<file path="config.mk">
export PLATFORM = asap7
export DESIGN_NAME = uart_tx_arbiter_flat
export DESIGN_NICKNAME = d
export VERILOG_FILES = /design/src/rtl/uart_tx_arbiter_if.sv /design/src/rtl/uart_tx_arbiter.sv /design/src/flat_wrapper.sv
export SDC_FILE = /design/constraint.sdc
export NUM_CORES = 1
export LEC_CHECK = 0
export CAP_MARGIN = 20
export CORE_ASPECT_RATIO = 0.8
export CORE_MARGIN = 1.5
export CORE_UTILIZATION = 46
export CORNER = WC
export DETAILED_ROUTE_END_ITERATION = 8
export DONT_BUFFER_PORTS = 1
export GPL_ROUTABILITY_DRIVEN = 1
export PLACE_DENSITY = 0.72
export SKIP_LAST_GASP = 1
export SLEW_MARGIN = 20
export SYNTH_ARGS = -nofsm -noshare
export SYNTH_HDL_FRONTEND = slang
export SYNTH_SLANG_ARGS = --single-unit
</file>
<file path="constraint.sdc">
# times in ps, capacitances in fF
create_clock -name clk -period 1170 [get_ports clk]
set_input_delay 117 -clock clk [delete_from_list [all_inputs] [get_ports clk]]
set_output_delay 117 -clock clk [all_outputs]
set_load 1 [all_outputs]
</file>
<file path="src/rtl/uart_tx_arbiter_if.sv">
// Requester byte streams plus the uart_tx send/busy handshake for the shared-serializer arbiter.
// Latency: none, this only bundles wires.
// Backpressure: req_ready per requester; tx_busy from the serializer throttles every send.
interface uart_tx_arbiter_if #(
   parameter int N = 4
);
   logic [N-1:0]   req_valid;
   logic [8*N-1:0] req_data;
   logic [N-1:0]   req_last;
   logic [N-1:0]   req_ready;
   logic           tx_send;
   logic [7:0]     tx_data;
   logic           tx_busy;
   logic [N-1:0]   grant;
   logic           err;

   // Environment side: requesters and the uart_tx serializer.
   modport master (
      output req_valid, req_data, req_last, tx_busy,
      input  req_ready, tx_send, tx_data, grant, err
   );

   // Arbiter side.
   modport slave (
      input  req_valid, req_data, req_last, tx_busy,
      output req_ready, tx_send, tx_data, grant, err
   );
endinterface

</file>
<file path="src/rtl/uart_tx_arbiter.sv">
// Shares one uart_tx among N requesters; round-robin grant held for a whole packet.
// Latency: valid in IDLE -> grant/ready next cycle -> tx_send the cycle after; next send 2 cycles after busy falls.
// Backpressure: only the owner sees req_ready, and only in FETCH with tx_busy low; a stalled owner keeps the grant.
module uart_tx_arbiter #(
   parameter int N         = 4,
   parameter int MAX_BURST = 0,
   parameter int TIMEOUT   = 15
) (
   input logic              clk,
   input logic              rst_n,
   uart_tx_arbiter_if.slave bus
);
   localparam int         IW = (N > 1) ? $clog2(N) : 1;
   localparam int         BW = (MAX_BURST < 1) ? 1 : $clog2(MAX_BURST + 1);
   localparam logic [7:0] TO = 8'(TIMEOUT);

   typedef enum logic [2:0] {IDLE, FETCH, PULSE, WAIT_HI, WAIT_LO} state_t;

   state_t        state, state_nx;
   logic [N-1:0]  grant_q;
   logic [IW-1:0] gidx;
   logic [IW-1:0] last_owner;
   logic [BW-1:0] bcnt;
   logic [7:0]    tcnt;
   logic [7:0]    tx_data_q;
   logic          last_q;

   logic          pick_found;
   logic [IW-1:0] pick_idx;
   logic [N-1:0]  pick_oh;
   logic          sel_vld;
   logic          sel_last;
   logic [7:0]    sel_dat;
   logic [N-1:0]  ready_c;
   logic          send_c;
   logic          err_c;
   logic          accept;
   logic          done;
   logic          release_now;

   // Round-robin pick: nearest valid requester after last_owner, distance 1..N with wrap.
   always_comb begin
      pick_found = 1'b0;
      pick_idx   = '0;
      pick_oh    = '0;
      for (int d = 1; d <= N; d++) begin
         for (int j = 0; j < N; j++) begin
            if (!pick_found && bus.req_valid[j] && (((int'(last_owner) + d) % N) == j)) begin
               pick_found = 1'b1;
               pick_idx   = IW'(j);
               pick_oh[j] = 1'b1;
            end
         end
      end
   end

   // Mux the owner's byte stream using the one-hot grant.
   always_comb begin
      sel_vld  = 1'b0;
      sel_last = 1'b0;
      sel_dat  = '0;
      for (int i = 0; i < N; i++) begin
         if (grant_q[i]) begin
            sel_vld  = bus.req_valid[i];
            sel_last = bus.req_last[i];
            sel_dat  = bus.req_data[8*i +: 8];
         end
      end
   end

   // Release after the last byte of a packet, or when the burst limit is reached.
   assign release_now = last_q || ((MAX_BURST != 0) && (int'(bcnt) == MAX_BURST));

   // FSM state register.
   always_ff @(posedge clk) begin
      if (!rst_n) state <= IDLE;
      else        state <= state_nx;
   end

   // Next state and strobes; a timeout falls through to the same release decision as busy falling.
   always_comb begin
      state_nx = state;
      ready_c  = '0;
      send_c   = 1'b0;
      err_c    = 1'b0;
      accept   = 1'b0;
      done     = 1'b0;
      case (state)
         IDLE:    if (pick_found) state_nx = FETCH;
         FETCH: begin
            ready_c = grant_q & {N{!bus.tx_busy}};
            if (sel_vld && !bus.tx_busy) begin
               accept   = 1'b1;
               state_nx = PULSE;
            end
         end
         PULSE: begin
            send_c   = 1'b1;
            state_nx = WAIT_HI;
         end
         WAIT_HI: begin
            if (bus.tx_busy) begin
               state_nx = WAIT_LO;
            end else if (tcnt == TO) begin
               err_c = 1'b1;
               done  = 1'b1;
            end
         end
         WAIT_LO: if (!bus.tx_busy) done = 1'b1;
         default: state_nx = IDLE;
      endcase
      if (done) state_nx = release_now ? IDLE : FETCH;
   end

   // Ownership, byte latch, burst and busy-rise counters.
   always_ff @(posedge clk) begin
      if (!rst_n) begin
         grant_q    <= '0;
         gidx       <= '0;
         last_owner <= IW'(N - 1);
         bcnt       <= '0;
         tcnt       <= '0;
         tx_data_q  <= '0;
         last_q     <= 1'b0;
      end else begin
         if (state == IDLE && pick_found) begin
            grant_q <= pick_oh;
            gidx    <= pick_idx;
         end
         if (accept) begin
            tx_data_q <= sel_dat;
            last_q    <= sel_last;
            if (bcnt != {BW{1'b1}}) bcnt <= bcnt + 1'b1;
         end
         if (state == PULSE) tcnt <= '0;
         else if (state == WAIT_HI && tcnt != 8'hFF) tcnt <= tcnt + 8'd1;
         if (done && release_now) begin
            grant_q    <= '0;
            last_owner <= gidx;
            bcnt       <= '0;
         end
      end
   end

   assign bus.req_ready = rst_n ? ready_c : '0;
   assign bus.tx_send   = rst_n & send_c;
   assign bus.err       = rst_n & err_c;
   assign bus.tx_data   = tx_data_q;
   assign bus.grant     = grant_q;
endmodule

</file>
<file path="src/flat_wrapper.sv">
// flat-port wrapper written by rule: the top's interface ports become plain ports
module uart_tx_arbiter_flat 
#(
   parameter int N         = 4,
   parameter int MAX_BURST = 0,
   parameter int TIMEOUT   = 15
)
  (clk, rst_n, bus_req_valid, bus_req_data, bus_req_last, bus_tx_busy, bus_req_ready, bus_tx_send, bus_tx_data, bus_grant, bus_err);
  uart_tx_arbiter_if #(.N(N)) bus_i ();
  input logic clk;
  input logic rst_n;
  input wire logic [$bits(bus_i.req_valid)-1:0] bus_req_valid;
  input wire logic [$bits(bus_i.req_data)-1:0] bus_req_data;
  input wire logic [$bits(bus_i.req_last)-1:0] bus_req_last;
  input wire logic [$bits(bus_i.tx_busy)-1:0] bus_tx_busy;
  output wire logic [$bits(bus_i.req_ready)-1:0] bus_req_ready;
  output wire logic [$bits(bus_i.tx_send)-1:0] bus_tx_send;
  output wire logic [$bits(bus_i.tx_data)-1:0] bus_tx_data;
  output wire logic [$bits(bus_i.grant)-1:0] bus_grant;
  output wire logic [$bits(bus_i.err)-1:0] bus_err;
  assign bus_i.req_valid = bus_req_valid;
  assign bus_i.req_data = bus_req_data;
  assign bus_i.req_last = bus_req_last;
  assign bus_i.tx_busy = bus_tx_busy;
  assign bus_req_ready = bus_i.req_ready;
  assign bus_tx_send = bus_i.tx_send;
  assign bus_tx_data = bus_i.tx_data;
  assign bus_grant = bus_i.grant;
  assign bus_err = bus_i.err;
  uart_tx_arbiter #(.N(N), .MAX_BURST(MAX_BURST), .TIMEOUT(TIMEOUT)) u_core (.clk(clk), .rst_n(rst_n), .bus(bus_i));
endmodule
</file>
==> results.txt, run 1 <==
----------------------------------------------------
[Logic synthesis]
  Average cell area after synthesis ... about 0.12 sq um
  Most common cell in the synthesized netlist ... INVx1
  Synth area leaders ... DFFHQNx1 (30%), OA211x2 (12%), AO21x1 (6.4%)
  Seq cells post-synth ... 28
  Syn. warnings ... 1
  Mapped Cells ... 230
  Post-synthesis cell type with the largest combined area ... DFFHQNx1
  Net count after synthesis ... roughly 270
  Most common flop cell mapped by yosys ... DFFHQNx1
  Seq/Total Area, Yosys ... 30.1%
  Portion of synthesized cell area occupied by the leading cell type ... between 30% and 40%
  Fraction of synthesis flops using an asynchronous set or reset pin ... 0%
  Post-synth top cells ... INVx1 (32), DFFHQNx1 (28), OA211x2 (27)
  Count of unique library cells instantiated by Yosys ... 30
  Summed instance area of the synthesized netlist ... approximately 27 sq um

[Critical path]
  Classification of the worst setup path ... reg2out
  Startpoint class of the critical path ... register
  R2R setup slack ... 638 ps
  CP Max Fanout ... 5
  R2r worst-path depth ... 5
  Type of destination of the critical path ... primary output
  Termination of the worst setup path ... bus_err
  CP required ... ~1100 ps
  Data arrival time of the critical path ... about 440 ps
  Endpoint of the worst register-to-register path ... u_core.bus.tx_data[7]
  FF-to-FF Start ... u_core.bus.grant[3]
  Beginning of the critical path ... u_core.tcnt[0]

[Routing]
  Antenna-violating nets left ... 0
  Routed wire length ... ~550 um
  Sum of routed wire segments on M2 ... 208 um
  Sum of M3 wire segment lengths after detailed routing ... between 200 and 250 um
  DRC violation count after routing ... 0
  Length of routed M4 wiring ... around 50 um
  Number of vias after detailed routing ... about 2k
  Via density ... approximately 7.8
  First-pass DRT Iterations ... 3
  Average detailed-routed wire length per instance ... ~2.1 um
  DRC violation total after the first TritonRoute iteration ... 50

[Timing]
  Final Skew ... 9.68 ps
  Setup Total Neg Slack ... 0 ps
  Hold Fails Final Rpt ... 0
  Max Slew Vio Count ... 0
  Unrepaired setup endpoints after global routing ... no
  Minimum period implied by the final worst setup slack ... 561 ps
  Final Cycle Share ... between 40% and 50%
  Highest attainable clock frequency ... 1.78 GHz
  Min setup slack post-route ... roughly 600 ps
  Worst-margin pin slew ... about 240 ps
  Headroom to the max-slew limit ... 26.4%
  Worst hold-check slack ... about 23 ps
  Count of endpoints failing setup in the final report ... 0

[Global route]
  Grt ovf ... 0
  Wire length of the first global-routing pass ... 879 um
  Vias in the first global route ... around 1.8k
  Maximum number of pins on one net before global-route repair ... 22
  Overall fraction of global-route tracks in use ... ~5.7%

[Die]
  Full die area ... about 110 sq um
  Area of the core ... around 55 sq um
  Die span in y ... between 9 and 10 um
  Row cnt ... 24
  Boundary pin count ... 61
  Overall die width ... roughly 12 um
  Initial core utilization ... between 40% and 50%

[Power]
  Internal power consumption ... slightly above 0.04 mW
  Clock network fraction of total power ... 14.8%
  Cell Pwr Density ... 2350 nW/um^2
  Worst voltage drop across the vdd grid ... just over 0.7 mV
  Total leakage power ... about 290 nW
  Fraction of power consumed by sequential logic ... between 40% and 50%
  Combinational group share of total power ... a little under two fifths
  Final Total Pwr ... 0.0625 mW
  Reported net switching power ... around 0.021 mW
  Switching share of total power ... roughly 33%

[Run]
  Count of maximum capacitance violations ... 0

[Final layout]
  P&R area growth vs syn ... -2.09%
  Share of cells above drive strength 1 ... 24.6%
  Layout net count ... between 200 and 300
  Number of antenna repair diodes ... 0
  Final standard cell utilization of the core ... between 40% and 50%

[Clock network]
  TritonCTS clock tree ... built
  Number of hold buffers added after CTS ... 0
  CTS H-tree depth ... 1
  Clock buffers created by TritonCTS ... 3
  Resize count post-CTS ... 0
  Root buf cell ... BUFx2
  Clock-pin slew on the worst setup and hold paths ... slightly below 80 ps
  Clk sink count ... 28
  Buffer count from post-CTS setup fixing ... 0
  Clock latency reported for the late side of the worst-skew pair ... 79 ps
  Maximum number of buffers from clock root to sink ... 2

[Status]
  Result of the run ... finished clean

[Place]
  HPWL Detailed ... roughly 440 um
  GPL Wtd Cong ... about 0.56
  Pre-CTS setup slack ... 650 ps
  Count of port buffers added during placement ... 0

[Hold path]
  Kind of path behind the tightest hold check ... in2reg
  Startpoint of the lowest-slack hold path ... rst_n

----------------------------------------------------
## power by group through the flow
stage,Combinational (mW),Clock (mW),Sequential [mW]
after detailed placement,0.0232,0,0.0309
after global placement,0.0231,0,0.0308
after floorplan,0.0254,0,0.0298
after global routing,0.0246,0.0100,0.0302
after CTS,0.0233,0.00945,0.0299
final,0.0233,0.00926,0.0299
## through the flow
step	cells	cell area, sq um
6_report	255	26.6
5_1_grt	255	26.6
4_1_cts	255	26.6
3_5_place_dp	251	26.3
3_3_place_gp	251	26.3
2_1_floorplan	230	27.1
## critical path, stage by stage, from the launching register on
cell and delay, ps:
DFFHQNx1 119, OR4x2 91, OR5x1 86, OR3x1 48
INVx1 19
## worst min-delay path by stage
stage | end | slack, ps | depth (start not counted)
2_1_floorplan | u_core.tcnt[3] | 80 | 1
3_3_place_gp | u_core.tcnt[3] | 84 | 1
3_5_place_dp | u_core.tcnt[3] | 84 | 1
4_1_cts | u_core.state[2] | 22 | 1
5_1_grt | u_core.state[2] | 17 | 1
6_report | u_core.state[2] | 23 | 1
## sequential cells by signal (all words and copies together), names as in the netlist
name                flops
u_core.bus.tx_data      8
u_core.tcnt             8
u_core.bus.grant        4
u_core.state            3
u_core.gidx             2
u_core.last_owner       2
u_core.last_q           1
## per-layer routing
layer / up-vias / part of all wire, % / GRT usage (%)
M5: 0 / 11 / 2.82
M6: 0 / 0 / 0
M1: 771 / - / -
M3: 137 / 41 / 9.95
M7: - / 0 / 0
M2: 1019 / 38 / 12.6
M4: 51 / 9.2 / 2.69
## cells in the final DEF, fill, tap and decap left out, types with 2 or more instances in the layout
master and instances:
OR3x1 6, OR2x2 3, AOI21x1 4, OR5x1 2, BUFx2 3, AND2x2 6, OR4x2 3, AOI221x1 2
AOI211x1 2, OR4x1 4, AND3x1 5, AO32x1 3, NAND2x1 17, AO21x1 20, AO221x1 12, OAI21x1 2
DFFHQNx1 28, OA21x2 5, AO22x1 3, NOR2x1 10, OA211x2 27, INVx1 32, AND4x1 3
## logic make-up (layout without fill, tap and decap cells)
kind of cell / count (synthesis) / count (layout) / synth area share [%]
buffers and inverters: 59 / 36 / 13.5
DFF: 28 / 28 / 30.1
AOI/OAI and AO/OA: 80 / 80 / 34.5
and+or+nand+nor: 61 / 61 / 20.7
xor gates and xnor gates: 2 / 2 / 1.18
## layout make-up
type / count / area (sq um)
clock inverters: 1 / 0.0729
multi-input cells: 143 / 15.3
flip-flops and latches: 28 / 8.16
inverters: 32 / 1.40
clock buffers: 3 / 0.219
well taps: 48 / 1.40
fillers: 290 / 28.7
No activity file was read; power rests on OpenSTA's default activity.
==> inputs of run 2 (changes only) <==
Clock period 1170 ps to 520 ps, I/O delays scaled along.
==> results.txt, run 2 (synthesized netlist as in run 1, its figures left out) <==
----------------------------------------------------
[Clock network]
  Clk sink count ... 28 (unchanged)
  Number of hold buffers added after CTS ... 2 (+2)
  Root buf cell ... BUFx2
  Clock latency reported for the late side of the worst-skew pair ... 77 ps (-2 ps)
  Clock-pin slew on the worst setup and hold paths ... 71 ps (-7 ps)
  Clock buffers created by TritonCTS ... 3 (unchanged)
  CTS H-tree depth ... 1 (unchanged)
  TritonCTS clock tree ... built
  Maximum number of buffers from clock root to sink ... 2 (unchanged)
  Resize count post-CTS ... 0 (unchanged)
  Buffer count from post-CTS setup fixing ... 0 (unchanged)

[Power]
  Combinational group share of total power ... 38.6% (+1.3 points)
  Clock network fraction of total power ... 15.2% (+0.4 points)
  Switching share of total power ... 32.6% (-0.44 points)
  Cell Pwr Density ... 5280 nW/um^2 (+120%)
  Internal power consumption ... 0.0966 mW (+130%)
  Fraction of power consumed by sequential logic ... 46.2% (-1.7 points)
  Total leakage power ... 304 nW (+3.7%)
  Worst voltage drop across the vdd grid ... 1.58 mV (+120%)
  Reported net switching power ... 0.0468 mW (+130%)

[Final layout]
  Commonest cells after routing, fill and taps aside ... INVx1 (32), DFFHQNx1 (28), OA211x2 (27)
  Share of cells above drive strength 1 ... 27.4% (+2.8 points)
  Layout net count ... 259 (+3.2%)
  Most frequent standard cell in the layout excluding fill and tap cells ... INVx1
  Final Instance Area ... 27.2 sq um (+2.4%)
  Reg area ... 8.16 sq um (unchanged)
  Fill cells ... 267 (-7.9%)
  Number of antenna repair diodes ... 0 (unchanged)
  P&R area growth vs syn ... 0.216%
  Area taken by multi-input logic gates ... 15.3 sq um (unchanged)

[Routing]
  Average detailed-routed wire length per instance ... 2.18 um (+2.1%)
  Antenna-violating nets left ... 0 (unchanged)
  DRC violation total after the first TritonRoute iteration ... 100 (+100%)
  Sum of M3 wire segment lengths after detailed routing ... 238 um (+6.3%)
  Routed wire length ... 574 um (+5.3%)
  Highest metal layer with signal wires ... M5
  DRC violation count after routing ... 0 (unchanged)
  Number of vias after detailed routing ... 2077 (+5.0%)
  First-pass DRT Iterations ... 4 (+1)
  Length of routed M4 wiring ... 61 um (+22%)
  Sum of routed wire segments on M2 ... 205 um (-1.4%)
  Via density ... 7.90 (+1.8%)

[Critical path]
  CP Max Fanout ... 5 (unchanged)
  Type of destination of the critical path ... primary output
  CP required ... 468 ps (-585 ps)
  Slowest library cell on the worst path ... DFFHQNx1
  Critical path's largest stage delay ... 120 ps (about the same)
  Classification of the worst setup path ... reg2out
  Critical path, cell by cell ... OR4x2 -> OR5x1 -> OR3x1 -> INVx1
  Buf+Inv Stages, Crit Path ... 1 (unchanged)
  Crit-path leading delay family ... simple AND/OR/NAND/NOR gates
  Startpoint class of the critical path ... register
  Data arrival time of the critical path ... 446 ps (+2 ps)

[Global route]
  Wire length of the first global-routing pass ... 888 um (+1.0%)
  Vias in the first global route ... 1817 (+1.4%)
  Grt ovf ... 0 (unchanged)
  Maximum number of pins on one net before global-route repair ... 21 (-4.5%)
  Overall fraction of global-route tracks in use ... 5.86% (+0.15 points)

[Die]
  Overall die width ... 11.6 um (unchanged)
  Initial core utilization ... 49.1% (unchanged)
  Full die area ... 114 sq um (unchanged)
  Boundary pin count ... 61 (unchanged)
  Area of the core ... 55.3 sq um (unchanged)
  Die span in y ... 9.87 um (unchanged)
  Row cnt ... 24 (unchanged)

[Timing]
  Max Slew Vio Count ... 0 (unchanged)
  Count of endpoints failing setup in the final report ... 0 (unchanged)
  Minimum period implied by the final worst setup slack ... approximately 500 ps
  Setup Total Neg Slack ... 0 ps (unchanged)
  Unrepaired setup endpoints after global routing ... no
  Final Cycle Share ... 95.8%
  Headroom to the max-slew limit ... 62.8% (+36 points)
  Highest attainable clock frequency ... ~2 GHz
  Hold Fails Final Rpt ... 0 (unchanged)
  Worst-margin pin slew ... 119 ps (-117 ps)
  Final Skew ... 7.77 ps (-1.91 ps)

[Status]
  Result of the run ... finished clean

[Hold path]
  Kind of path behind the tightest hold check ... in2reg

[Place]
  HPWL Detailed ... 455 um (+3.1%)
  Post-place instance area ... 26.6 sq um (+1.4%)
  GPL Wtd Cong ... 0.557 (-0.16%)
  Count of port buffers added during placement ... 0 (unchanged)

[Run]
  Count of maximum capacitance violations ... 0 (unchanged)

----------------------------------------------------
[run 2: cell count changes in the layout (fill, tap and decap cells not counted)]
cell and change:
BUFx2 +8, BUFx4f +1, INVx3 -1
[run 2: metrics by stage]
step,power (mW),worst slack [ps],hold slack [ps],util [%],cells
after global routing,0.149,6.12,0.199,49.2,263
after floorplan,0.124,72.0,70.8,-,230
after CTS,0.144,22.5,2.02,49.1,262
after detailed placement,0.123,83.3,59.2,48.2,256
final,0.144,21.6,6.20,49.2,263
after global placement,0.122,81.1,58.7,48.2,256
[run 2: area by class of cell]
type / instances / share of cell area [%]
Sequential cell: 28 / 30.0
Clock buffer: 4 / 1.23
Multi-Input combinational cell: 143 / 56.3
Inverter: 32 / 5.15
Tap cell: 48 / 5.15
Timing Repair Buffer: 8 / 2.14
[run 2: layer usage]
layer	global-route usage (%)	up-vias
M7	0	-
M2	13.2	1042
M5	3.21	0
M3	10.2	195
M1	-	787
M4	2.21	53
M6	0	0
[run 2: power groups by stage]
| stage | combinational, mW | sequential (mW) | clock, mW |
|---|---|---|---|
| 4_1_cts | 0.0553 | 0.0663 | 0.0225 |
| 3_5_place_dp | 0.0545 | 0.0684 | 0 |
| 5_1_grt | 0.0583 | 0.0670 | 0.0241 |
| 2_1_floorplan | 0.0569 | 0.0670 | 0 |
| 3_3_place_gp | 0.0541 | 0.0684 | 0 |
| 6_report | 0.0555 | 0.0663 | 0.0219 |
[run 2: path summary, 6_finish.rpt]
path	startpoint	slack, ps	endpoint	cells past startpoint
setup / recovery	u_core.tcnt[0]	22	bus_err	4
hold reg to reg	u_core.tcnt[3]	85	u_core.tcnt[3]	1
setup reg to reg	u_core.tcnt[0]	67	u_core.bus.grant[0]	5
hold / removal	bus_req_valid[3]	6	u_core.bus.grant[2]	3
[run 2: worst min-delay path, delay by kind of cell]
family / cells / cell delay [ps]
compound gates: 1 / 34
simple gates: 1 / 27
buf+inv: 1 / 5
